[src/rtl/i2c_pkg.sv]
// Shared types and constants for the write-only I2C target receiver.
package i2c_pkg;

   typedef enum logic [2:0] {
      StIdle,
      StAddr,
      StAddrAck,
      StData,
      StDataAck,
      StIgnore
   } i2c_state_e;

   localparam logic I2C_WRITE = 1'b0;

endpackage

[src/rtl/i2c_line_filter.sv]
// Two-flop synchroniser plus counting glitch filter for one open-drain I2C line.
// Emits the filtered level and one-cycle rise/fall pulses aligned to level changes.
module i2c_line_filter #(
   parameter int unsigned FILT_LEN = 4
) (
   input  logic clk,
   input  logic rst_n,
   input  logic line_in,
   output logic level,
   output logic rise,
   output logic fall
);

   localparam logic [3:0] CntLast = 4'(FILT_LEN - 1);

   logic       sync1_q, sync2_q;
   logic       level_q, level_d;
   logic       rise_q, rise_d;
   logic       fall_q, fall_d;
   logic [3:0] cnt_q, cnt_d;

   // Any sample equal to the current level restarts the run count.
   always_comb begin
      level_d = level_q;
      cnt_d   = 4'd0;
      rise_d  = 1'b0;
      fall_d  = 1'b0;
      if (sync2_q != level_q) begin
         if (cnt_q == CntLast) begin
            level_d = sync2_q;
            rise_d  = sync2_q;
            fall_d  = ~sync2_q;
         end else begin
            cnt_d = cnt_q + 4'd1;
         end
      end
   end

   always_ff @(posedge clk) begin
      if (!rst_n) begin
         sync1_q <= 1'b1;
         sync2_q <= 1'b1;
         level_q <= 1'b1;
         cnt_q   <= 4'd0;
         rise_q  <= 1'b0;
         fall_q  <= 1'b0;
      end else begin
         sync1_q <= line_in;
         sync2_q <= sync1_q;
         level_q <= level_d;
         cnt_q   <= cnt_d;
         rise_q  <= rise_d;
         fall_q  <= fall_d;
      end
   end

   assign level = level_q;
   assign rise  = rise_q;
   assign fall  = fall_q;

endmodule

[src/rtl/i2c_target_rx.sv]
// Write-only I2C target: detects START/STOP, matches a 7-bit address, ACKs bytes
// and presents each accepted data byte as a one-cycle rx_valid pulse.
module i2c_target_rx
   import i2c_pkg::*;
#(
   parameter logic [6:0]  ADDR     = 7'h28,
   parameter int unsigned FILT_LEN = 4
) (
   input  logic       clk,
   input  logic       rst_n,
   input  logic       scl_in,
   input  logic       sda_in,
   output logic       sda_oe,
   input  logic       rx_ready,
   output logic [7:0] rx_data,
   output logic       rx_valid,
   output logic       rx_first,
   output logic       start_det,
   output logic       stop_det,
   output logic       busy
);

   logic scl_lvl, scl_rise, scl_fall;
   logic sda_lvl, sda_rise, sda_fall;

   i2c_line_filter #(.FILT_LEN(FILT_LEN)) u_scl_filt (
      .clk     (clk),
      .rst_n   (rst_n),
      .line_in (scl_in),
      .level   (scl_lvl),
      .rise    (scl_rise),
      .fall    (scl_fall)
   );

   i2c_line_filter #(.FILT_LEN(FILT_LEN)) u_sda_filt (
      .clk     (clk),
      .rst_n   (rst_n),
      .line_in (sda_in),
      .level   (sda_lvl),
      .rise    (sda_rise),
      .fall    (sda_fall)
   );

   i2c_state_e state_q, state_d;
   logic [2:0] bit_cnt_q, bit_cnt_d;
   logic [7:0] shift_q, shift_d;
   logic [7:0] rx_data_q, rx_data_d;
   logic       first_q, first_d;
   logic       ack_phase_q, ack_phase_d;
   logic       sda_oe_q, sda_oe_d;
   logic       rx_valid_q, rx_valid_d;
   logic       rx_first_q, rx_first_d;
   logic       start_q, start_d;
   logic       stop_q, stop_d;
   logic       busy_q, busy_d;

   logic [7:0] byte_in;
   logic       addr_match;

   assign byte_in    = {shift_q[6:0], sda_lvl};
   assign addr_match = (byte_in[7:1] == ADDR) && (byte_in[0] == I2C_WRITE);

   always_comb begin
      state_d     = state_q;
      bit_cnt_d   = bit_cnt_q;
      shift_d     = shift_q;
      rx_data_d   = rx_data_q;
      first_d     = first_q;
      ack_phase_d = ack_phase_q;
      sda_oe_d    = sda_oe_q;
      busy_d      = busy_q;
      rx_valid_d  = 1'b0;
      rx_first_d  = 1'b0;
      start_d     = 1'b0;
      stop_d      = 1'b0;

      // START/STOP outrank any coincident scl edge.
      if (scl_lvl && sda_fall) begin
         start_d     = 1'b1;
         busy_d      = 1'b1;
         bit_cnt_d   = 3'd0;
         ack_phase_d = 1'b0;
         sda_oe_d    = 1'b0;
         state_d     = StAddr;
      end else if (scl_lvl && sda_rise) begin
         stop_d   = 1'b1;
         busy_d   = 1'b0;
         sda_oe_d = 1'b0;
         state_d  = StIdle;
      end else begin
         unique case (state_q)
            StAddr, StData: begin
               if (scl_rise) begin
                  shift_d   = byte_in;
                  bit_cnt_d = bit_cnt_q + 3'd1;
                  if (bit_cnt_q == 3'd7) begin
                     ack_phase_d = 1'b0;
                     if (state_q == StData)  state_d = StDataAck;
                     else if (addr_match)    state_d = StAddrAck;
                     else                    state_d = StIgnore;
                  end
               end
            end
            StAddrAck: begin
               if (scl_fall) begin
                  if (!ack_phase_q) begin
                     ack_phase_d = 1'b1;
                     sda_oe_d    = 1'b1;
                  end else begin
                     ack_phase_d = 1'b0;
                     sda_oe_d    = 1'b0;
                     first_d     = 1'b1;
                     bit_cnt_d   = 3'd0;
                     state_d     = StData;
                  end
               end
            end
            StDataAck: begin
               if (scl_fall) begin
                  if (!ack_phase_q) begin
                     ack_phase_d = 1'b1;
                     if (rx_ready) begin
                        sda_oe_d   = 1'b1;
                        rx_data_d  = shift_q;
                        rx_valid_d = 1'b1;
                        rx_first_d = first_q;
                        first_d    = 1'b0;
                     end
                  end else begin
                     // sda_oe_q still records whether this byte was ACKed.
                     ack_phase_d = 1'b0;
                     sda_oe_d    = 1'b0;
                     bit_cnt_d   = 3'd0;
                     state_d     = sda_oe_q ? StData : StIgnore;
                  end
               end
            end
            default: sda_oe_d = 1'b0;
         endcase
      end
   end

   always_ff @(posedge clk) begin
      if (!rst_n) begin
         state_q     <= StIdle;
         bit_cnt_q   <= 3'd0;
         shift_q     <= 8'd0;
         rx_data_q   <= 8'd0;
         first_q     <= 1'b0;
         ack_phase_q <= 1'b0;
         sda_oe_q    <= 1'b0;
         rx_valid_q  <= 1'b0;
         rx_first_q  <= 1'b0;
         start_q     <= 1'b0;
         stop_q      <= 1'b0;
         busy_q      <= 1'b0;
      end else begin
         state_q     <= state_d;
         bit_cnt_q   <= bit_cnt_d;
         shift_q     <= shift_d;
         rx_data_q   <= rx_data_d;
         first_q     <= first_d;
         ack_phase_q <= ack_phase_d;
         sda_oe_q    <= sda_oe_d;
         rx_valid_q  <= rx_valid_d;
         rx_first_q  <= rx_first_d;
         start_q     <= start_d;
         stop_q      <= stop_d;
         busy_q      <= busy_d;
      end
   end

   assign sda_oe    = sda_oe_q;
   assign rx_data   = rx_data_q;
   assign rx_valid  = rx_valid_q;
   assign rx_first  = rx_first_q;
   assign start_det = start_q;
   assign stop_det  = stop_q;
   assign busy      = busy_q;

endmodule

[config.mk]
export PLATFORM = ihp-sg13g2
export DESIGN_NAME = i2c_target_rx
export DESIGN_NICKNAME = d
export VERILOG_FILES = /design/src/rtl/i2c_pkg.sv /design/src/rtl/i2c_line_filter.sv /design/src/rtl/i2c_target_rx.sv
export SDC_FILE = /design/constraint.sdc
export NUM_CORES = 1
export LEC_CHECK = 0
export BUFFER_PORTS_ARGS = -buffer_cell sg13g2_buf_2
export CAP_MARGIN = 20
export CORE_ASPECT_RATIO = 2
export CORE_MARGIN = 20
export CORE_UTILIZATION = 44
export DETAILED_ROUTE_END_ITERATION = 16
export PLACE_DENSITY = 0.65
export SLEW_MARGIN = 40
export SYNTH_ARGS = -nofsm -noshare
export SYNTH_HDL_FRONTEND = slang
export SYNTH_HIERARCHICAL = 1
export SYNTH_SLANG_ARGS = --single-unit
[constraint.sdc]
create_clock -name clk -period 1.4 [get_ports clk]
set_input_delay 0.21 -clock clk [delete_from_list [all_inputs] [get_ports clk]]
set_output_delay 0.21 -clock clk [all_outputs]
set_load 0.01 [all_outputs]
==> results.py, run 1 <==
metrics = {
    "run_status": {
        "status": "finished, final reports clean",
    },
    "synth": {
        "synth.avg_cell_area_um2": 17.5,
        "synthCells": 243,
        "synthFlopType": "dfrbpq_1",
        "yosys_warnings": 5,
        "netlist_area_mm2": 0.00426,
        "seq_area_frac_synth": 0.552,
        "ys_types": 31,
        "synth_seq_cells": 48,
    },
    "sta": {
        "skew_ns": 0.00665,
        "setup_ws_ns": 0.145,
        "whs_ns": 0.145,
        "drv_fanout": 0,
        "finalSetupTns_ns": 0,
        "slew_headroom": 0.909,
        "setup_viol": 0,
        "rsz0062_at_grt": "no",
        "slew_viol_final": 0,
        "finalCritPeriodShare": 0.896,
        "fmax_mhz": 797,
        "timing.final.crit_period_ns": 1.25,
        "worstMarginPinSlew_ns": 0.227,
        "hold_viol": 0,
    },
    "finish": {
        "final_cell_mix": "48 x dfrbpq_1, 48 x tiehi, 21 x nand2_1",
        "drive_gt1_frac": 0.112,
        "final-seq-area_mm2": 0.00235,
        "multi_input_area_mm2": 0.00169,
        "n_antenna_cell": 0,
        "fillers": 566,
        "area_growth_syn_to_layout_pct": 14.1,
        "final_nets": 328,
        "final_cell_area_mm2": 0.00486,
    },
    "clocking": {
        "htreeDepth": 3,
        "clockRootBuffer": "buf_4",
        "cts_tree": "done",
        "cts_sinks": 48,
        "cts_max_path_buffers": 2,
        "insertion_delay_ns": 0.23,
        "path_clk_slew_ns": 0.05,
        "ctsResizeCount": 0,
        "cts_buffers": 9,
    },
    "min_path": {
        "min_from": "scl_in",
        "min_to": "u_scl_filt/sync1_q$_SDFF_PN1_",
        "hold_path_depth": 2,
        "hp-class": "primary input to register",
    },
    "detailed_routing": {
        "metal4_length_um": 430,
        "firstDrtPassIters": 4,
        "routedWlPerCell_um": 20.4,
        "routed_wl_um": 6550,
        "viasPerCell": 5.43,
        "vias": 1744,
        "top_layer": "Metal4",
        "metal2_length_um": 3810,
        "route.metal3.wl_um": 2310,
        "drt_iter0_drc": 111,
        "drcViolationCount": 0,
        "postRouteAntennaNets": 0,
    },
    "critical_path": {
        "r2r-start": "state_q[1]$_SDFFE_PP0P_",
        "crit_type": "register to register",
        "reg2reg_to": "state_q[2]$_SDFFE_PP0P_",
        "critical_path_arrival_ns": 1.37,
        "startpoint_type": "register",
        "critPathCaptureType": "register",
        "cp.required_ns": 1.52,
        "cp_max_fo": 5,
        "rr_worst_depth": 7,
        "reg2reg_slack_ns": 0.15,
    },
    "placed_design": {
        "place_congestion": 0.472,
        "placedInstanceArea_mm2": 0.00472,
        "portBuffers": 18,
        "hpwl_um": 5090,
        "place_ws_ns": 0.137,
    },
    "floorplan": {
        "n_tap_cell": 0,
        "rows": 36,
        "die_area_mm2": 0.0196,
        "ioPinCount": 19,
        "die_height_um": 179,
        "core_area_mm2": 0.00941,
        "start_util": 0.453,
        "die_w_um": 110,
    },
    "global_route": {
        "grt_pass1_wl_um": 10800,
        "grt_overflow": 0,
        "grt_max_degree": 9,
        "grtUsageTotal": 0.0509,
        "grt_pass1_vias": 1781,
        "antenna_found_initial": 0,
    },
    "power_and_ir_drop": {
        "leakagePower_nw": 297,
        "totalPowerFinal_mw": 2.47,
        "ir_drop_v": 0.00428,
        "power_density_mw_per_mm2": 509,
    },
    "job": {
        "cap_violations": 0,
    },
}
cell type report:
cell class | count | area share
Timing Repair Buffer | 31 | 0.0534
Inverter | 14 | 0.0157
Multi-Input combinational cell | 171 | 0.348
Tie cell | 48 | 0.0717
Clock buffer | 9 | 0.0269
Sequential cell | 48 | 0.484
logic make-up (layout without fill, tap and decap cells):
logic type | count (synthesis) | after routing | share of synthesized area
other | 3 | 48 | 0.00512
and+or+nand+nor | 116 | 116 | 0.243
muxes | 10 | 10 | 0.0426
DFF | 48 | 48 | 0.552
buffers and inverters | 21 | 54 | 0.0452
xor gates and xnor gates | 8 | 8 | 0.0273
AOI/OAI and AO/OA | 37 | 37 | 0.0844
worst max-delay path: stages, from the launching register on:
cell and delay (ns):
dfrbpq_1 0.25, buf_1 0.15, xor2_1 0.14, a22oi_1 0.11, a221oi_1 0.12, buf_2 0.13, nand4_1 0.12, and4_1 0.13
flip-flops by register name, summed over array words and instances, names as in the netlist, 3 cells and up:
| register | count |
|---|---|
| shift_q | 8 |
| bit_cnt_q | 3 |
| state_q | 3 |
| u_sda_filt/cnt_q | 4 |
| u_scl_filt/cnt_q | 4 |
| rx_data | 8 |
repair_timing:
action,4_1_cts,5_1_grt
endpoints found under the setup margin,0,2
endpoints found under the hold margin,0,0
setup buffers,0,1
hold buffers,0,0
worst max path at each step:
stage                                    endpoint               startpoint  depth (start not counted)
after detailed placement  state_q[2]$_SDFFE_PP0P_  state_q[0]$_SDFFE_PN0P_                          5
after CTS                 state_q[2]$_SDFFE_PP0P_  state_q[0]$_SDFFE_PN0P_                          5
after floorplan           state_q[2]$_SDFFE_PP0P_  state_q[1]$_SDFFE_PP0P_                          6
after global placement    state_q[2]$_SDFFE_PP0P_  state_q[1]$_SDFFE_PP0P_                          6
final                     state_q[2]$_SDFFE_PP0P_  state_q[1]$_SDFFE_PP0P_                          7
after global routing      state_q[2]$_SDFFE_PP0P_  state_q[0]$_SDFFE_PN0P_                          6
report_power, final:
group	switching, mW	internal [mW]
combinational	0.0649	0.0315
sequential	0.00938	1.85
clock	0.280	0.236
total	0.354	2.12
per-stage QoR:
stage / std cells / util
after floorplan: 288 / -
after global placement: 311 / 0.502
after detailed placement: 311 / 0.502
after CTS: 320 / 0.515
after global routing: 321 / 0.516
final: 321 / 0.516
per-layer routing:
| metal | GRT usage | up-vias |
|---|---|---|
| Metal4 | 0.00302 | 0 |
| Metal3 | 0.0651 | 41 |
| Metal2 | 0.149 | 744 |
| Metal5 | 0 | - |
| Metal1 | - | 959 |
cells in the mapped netlist (3+ instances only):
library cell	n	area (um2)
xnor2_1	3	43.5
nor3_1	4	36.3
dfrbpq_1	48	2350
nor2b_1	8	72.6
mux2_1	10	181
nand2_1	21	152
a21oi_1	14	127
nand2b_1	16	145
nand4_1	8	87.1
xor2_1	5	72.6
or2_1	4	36.3
nor2_2	4	43.5
and2_1	14	127
nor2_1	18	131
nand3_1	8	72.6
inv_1	14	76.2
a22oi_1	6	65.1
o21ai_1	14	127
nand2_2	4	43.5
tiehi	3	21.8
Note: power is estimated with default switching activity, not from simulation.
==> run 2, diff against run 1 <==
--- a/config.mk
+++ b/config.mk
@@ -12,6 +12,7 @@
 export CORE_UTILIZATION = 44
 export DETAILED_ROUTE_END_ITERATION = 16
 export PLACE_DENSITY = 0.65
+export RECOVER_POWER = 25
 export SLEW_MARGIN = 40
 export SYNTH_ARGS = -nofsm -noshare
 export SYNTH_HDL_FRONTEND = slang
==> results.py, run 2 (same netlist as run 1, synthesis figures left out) <==
metrics = {
    "run_status": {
        "status": "finished, final reports clean",
    },
    "sta": {
        "slew_headroom": 0.908,
        "skew_ns": 0.00669,
        "setup_viol": 0,
        "finalCritPeriodShare": 0.895,
        "worstMarginPinSlew_ns": 0.230,
        "timing.final.crit_period_ns": 1.25,
        "setup_ws_ns": 0.148,
        "fmax_mhz": 799,
        "slew_viol_final": 0,
        "hold_viol": 0,
        "rsz0062_at_grt": "no",
        "drv_fanout": 0,
        "finalSetupTns_ns": 0,
    },
    "critical_path": {
        "r2r-start": "state_q[1]$_SDFFE_PP0P_",
        "cp_max_fo": 5,
        "startpoint_type": "register",
        "critical_path_arrival_ns": 1.37,
        "cp.required_ns": 1.52,
        "max_stage_delay_ns": 0.23,
        "crit_type": "register to register",
        "critPathTopFamily": "simple AND/OR/NAND/NOR gates",
        "critPathCaptureType": "register",
        "cp_slowest_cell": "dfrbpq_1",
        "worstSetupStartpoint": "state_q[1]$_SDFFE_PP0P_",
        "cp_cell_sequence": "buf_1, nor2b_1, a22oi_1, nand3_1, nor3_1, or2_1",
        "path_buf_inv": 1,
    },
    "placed_design": {
        "portBuffers": 18,
        "hpwl_um": 5090,
        "placedInstanceArea_mm2": 0.00472,
        "place_ws_ns": 0.137,
        "place_congestion": 0.472,
        "dp.cells": 311,
    },
    "floorplan": {
        "die_w_um": 110,
        "start_util": 0.453,
        "core_area_mm2": 0.00941,
        "die_height_um": 179,
        "ioPinCount": 19,
        "n_tap_cell": 0,
        "die_area_mm2": 0.0196,
        "rows": 36,
    },
    "detailed_routing": {
        "vias": 1757,
        "drcViolationCount": 0,
        "firstDrtPassIters": 4,
        "drt_iter0_drc": 92,
        "postRouteAntennaNets": 0,
        "viasPerCell": 5.47,
        "routedWlPerCell_um": 20.3,
        "routed_wl_um": 6530,
    },
    "global_route": {
        "grtUsageTotal": 0.0509,
        "grt_max_degree": 9,
        "antenna_found_initial": 0,
        "grt_pass1_wl_um": 10800,
        "grt_overflow": 0,
        "grt_pass1_vias": 1781,
    },
    "clocking": {
        "insertion_delay_ns": 0.23,
        "cts_tree": "done",
        "hold_buffers": 0,
        "cts_max_path_buffers": 2,
        "cts_buffers": 9,
        "clockRootBuffer": "buf_4",
        "cts_sinks": 48,
        "path_clk_slew_ns": 0.05,
        "htreeDepth": 3,
    },
    "power_and_ir_drop": {
        "leakagePower_nw": 297,
        "power_density_mw_per_mm2": 511,
        "ir_drop_v": 0.00429,
    },
    "finish": {
        "n_antenna_cell": 0,
        "fillers": 572,
        "multi_input_area_mm2": 0.00168,
        "area_growth_syn_to_layout_pct": 13.6,
        "finalNonFillerCells": 321,
        "final-seq-area_mm2": 0.00235,
        "final_cell_area_mm2": 0.00484,
        "final_cell_mix": "48 x dfrbpq_1, 48 x tiehi, 23 x nand2_1",
        "drive_gt1_frac": 0.0810,
        "final_nets": 328,
    },
    "min_path": {
        "min_from": "scl_in",
        "hp-class": "primary input to register",
    },
    "job": {
        "cap_violations": 0,
    },
}
-- run 2: cell types whose count changed in the layout (fill, tap and decap cells not counted) --
cell,delta
buf_2,-8
nand2_2,-2
nand2_1,+2
buf_1,+8
-- run 2: metrics by stage --
step | util | hold slack (ns) | total power, mW
after floorplan | - | 0.252 | 1.95
after global placement | 0.502 | 0.258 | 1.97
after detailed placement | 0.502 | 0.264 | 1.97
after CTS | 0.515 | 0.126 | 2.50
after global routing | 0.514 | 0.126 | 2.55
final | 0.514 | 0.144 | 2.47
-- run 2: layout make-up --
type                    count  share of cell area
inverters                  14              0.0158
clock buffers               9              0.0270
flip-flops and latches     48               0.486
repair buffers             31              0.0507
multi-input cells         171               0.348
tie cells                  48              0.0720
-- run 2: where the power goes --
part	total, mW	internal (mW)	switching [mW]
registers	1.86	1.85	0.00906
clock network	0.516	0.236	0.280
logic	0.0961	0.0313	0.0648
total	2.47	2.12	0.354
-- run 2: timing repair --
action | in CTS | in global routing
setup endpoints to repair | 0 | 2
setup buffers | 0 | 1
gates resized for setup | 0 | 0
-- run 2: worst paths after layout --
check | to | slack (ns) | cells past startpoint
worst max-delay path | state_q[0]$_SDFFE_PN0P_ | 0.15 | 6
worst min-delay path | u_scl_filt/sync1_q$_SDFF_PN1_ | 0.14 | 2
worst max register to register | state_q[0]$_SDFFE_PN0P_ | 0.15 | 6
worst min register to register | u_scl_filt/sync2_q$_SDFF_PN1_ | 0.28 | 1
-- run 2: metal layers --
layer	wire length (um)	vias up	GRT usage
Metal1	-	959	-
Metal2	3740	747	0.149
Metal3	2320	51	0.0651
Metal4	469	0	0.00302
Metal5	0	-	0
==> run 3, diff against run 2 <==
--- a/config.mk
+++ b/config.mk
@@ -9,9 +9,9 @@
 export CAP_MARGIN = 20
 export CORE_ASPECT_RATIO = 2
 export CORE_MARGIN = 20
-export CORE_UTILIZATION = 44
+export CORE_UTILIZATION = 30
 export DETAILED_ROUTE_END_ITERATION = 16
-export PLACE_DENSITY = 0.65
+export PLACE_DENSITY = 0.48
 export RECOVER_POWER = 25
 export SLEW_MARGIN = 40
 export SYNTH_ARGS = -nofsm -noshare
==> results.py, run 3 (same netlist as run 1, synthesis figures left out) <==
metrics = {
    "run_status": {
        "status": "finished, final reports clean",
    },
    "clocking": {
        "htreeDepth": 3,
        "insertion_delay_ns": 0.17,
        "path_clk_slew_ns": 0.03,
        "clockRootBuffer": "buf_8",
        "cts_buffers": 9,
        "hold_buffers": 0,
        "cts_tree": "done",
        "cts_sinks": 48,
        "cts_max_path_buffers": 2,
    },
    "power_and_ir_drop": {
        "leakagePower_nw": 557,
        "ir_drop_v": 0.00437,
        "power_switching_mw": 0.409,
        "power.share.clock": 0.292,
        "p_comb_frac": 0.035,
        "seqPwrFrac": 0.674,
        "power_density_mw_per_mm2": 563,
        "p_sw_frac": 0.148,
        "totalPowerFinal_mw": 2.77,
        "p_int_mw": 2.36,
    },
    "finish": {
        "final_cell_mix": "48 x dfrbpq_1, 48 x tiehi, 22 x buf_1",
        "final_nets": 328,
        "n_antenna_cell": 0,
        "area_growth_syn_to_layout_pct": 15.7,
        "drive_gt1_frac": 0.0841,
    },
    "critical_path": {
        "critical_path_arrival_ns": 1.34,
        "reg2reg_to": "state_q[2]$_SDFFE_PP0P_",
        "critPathCaptureType": "register",
        "startpoint_type": "register",
        "r2r-start": "state_q[1]$_SDFFE_PP0P_",
        "crit_type": "register to register",
        "reg2reg_slack_ns": 0.12,
        "rr_worst_depth": 7,
        "cp.required_ns": 1.45,
        "cp_max_fo": 5,
    },
    "sta": {
        "finalSetupTns_ns": 0,
        "slew_headroom": 0.891,
        "hold_viol": 0,
        "setup_ws_ns": 0.116,
        "worstMarginPinSlew_ns": 0.273,
        "timing.final.crit_period_ns": 1.28,
        "slew_viol_final": 0,
        "drv_fanout": 0,
        "rsz0062_at_grt": "no",
        "finalCritPeriodShare": 0.917,
        "fmax_mhz": 779,
        "skew_ns": 0.00326,
        "setup_viol": 0,
    },
    "detailed_routing": {
        "drcViolationCount": 0,
        "vias": 1769,
        "drt_iter0_drc": 107,
        "firstDrtPassIters": 4,
        "routedWlPerCell_um": 21.0,
        "routed_wl_um": 6730,
        "viasPerCell": 5.51,
        "postRouteAntennaNets": 0,
    },
    "floorplan": {
        "core_area_mm2": 0.0137,
        "rows": 43,
        "die_height_um": 208,
        "die_w_um": 124,
        "die_area_mm2": 0.0259,
        "start_util": 0.312,
        "n_tap_cell": 0,
        "ioPinCount": 19,
    },
    "min_path": {
        "min_to": "u_sda_filt/sync1_q$_SDFF_PN1_",
        "hp-class": "primary input to register",
        "hold_path_depth": 2,
        "min_from": "sda_in",
    },
    "global_route": {
        "grt_pass1_wl_um": 11200,
        "grt_overflow": 0,
        "grt_pass1_vias": 1813,
        "grtUsageTotal": 0.0396,
        "grt_max_degree": 9,
        "antenna_found_initial": 0,
    },
    "placed_design": {
        "place_ws_ns": 0.0490,
        "hpwl_um": 5170,
        "place_congestion": 0.481,
        "portBuffers": 18,
    },
    "job": {
        "cap_violations": 0,
    },
}
==> run 3: changes by cell type in the layout (fill, tap and decap cells not counted) <==
cell,before,now
buf_4,9,0
buf_8,0,9
buf_1,20,22
buf_2,11,9
nand2_1,23,21
nand2_2,2,4
nor2b_1,8,7
nor2b_2,0,1
==> run 3: worst max path at each step <==
stage / start / end / slack (ns) / cells past startpoint
floorplan: state_q[1]$_SDFFE_PP0P_ / state_q[2]$_SDFFE_PP0P_ / 0.36 / 6
global placement: state_q[0]$_SDFFE_PN0P_ / state_q[2]$_SDFFE_PP0P_ / 0.04 / 5
detailed placement: state_q[0]$_SDFFE_PN0P_ / state_q[2]$_SDFFE_PP0P_ / 0.05 / 5
CTS: state_q[0]$_SDFFE_PN0P_ / state_q[2]$_SDFFE_PP0P_ / 0.03 / 5
global route: state_q[0]$_SDFFE_PN0P_ / state_q[2]$_SDFFE_PP0P_ / 0.02 / 6
finish: state_q[1]$_SDFFE_PP0P_ / state_q[2]$_SDFFE_PP0P_ / 0.12 / 7
==> run 3: area by class of cell <==
class / count / area, um2
fill: 903 / 8730
multi-input combinational: 171 / 1690
clock buffer: 9 / 212
timing repair buffer: 31 / 241
inverter: 14 / 76.2
tie: 48 / 348
sequential: 48 / 2350
==> run 3: worst max-delay path, stage by stage (launching register included) <==
cell and delay, ns:
dfrbpq_1 0.23, buf_1 0.16, xor2_1 0.15, a22oi_1 0.10
a221oi_1 0.17, buf_1 0.12, or2_1 0.07, and4_1 0.16
==> run 3: what timing repair did <==
item,in CTS,in global routing
setup buffers,0,2
endpoints found under the setup margin,0,2
resized for setup,0,1
endpoints found under the hold margin,0,0
==> run 3: power by group through the flow <==
stage	combinational (mW)	clock [mW]	sequential (mW)
4_1_cts	0.0950	0.846	1.87
3_5_place_dp	0.0945	0	1.88
5_1_grt	0.110	0.897	1.87
3_3_place_gp	0.0956	0	1.88
6_report	0.0968	0.808	1.87
2_1_floorplan	0.0739	0	1.88
==> run 3: layer usage <==
metal | wire, um | vias to the layer above | GRT usage
Metal2 | 3670 | 758 | 0.106
Metal5 | 0 | - | 0
Metal4 | 459 | 0 | 0.00629
Metal3 | 2600 | 48 | 0.0542
Metal1 | - | 963 | -
==> run 3: metrics by stage <==
stage          std cells  hold slack (ns)   util  area, um2
5_1_grt              321            0.179  0.361       4920
3_5_place_dp         310            0.265  0.345       4710
2_1_floorplan        288            0.252      -       4580
4_1_cts              319            0.183  0.361       4930
6_report             321            0.195  0.361       4920
3_3_place_gp         310            0.258  0.345       4710
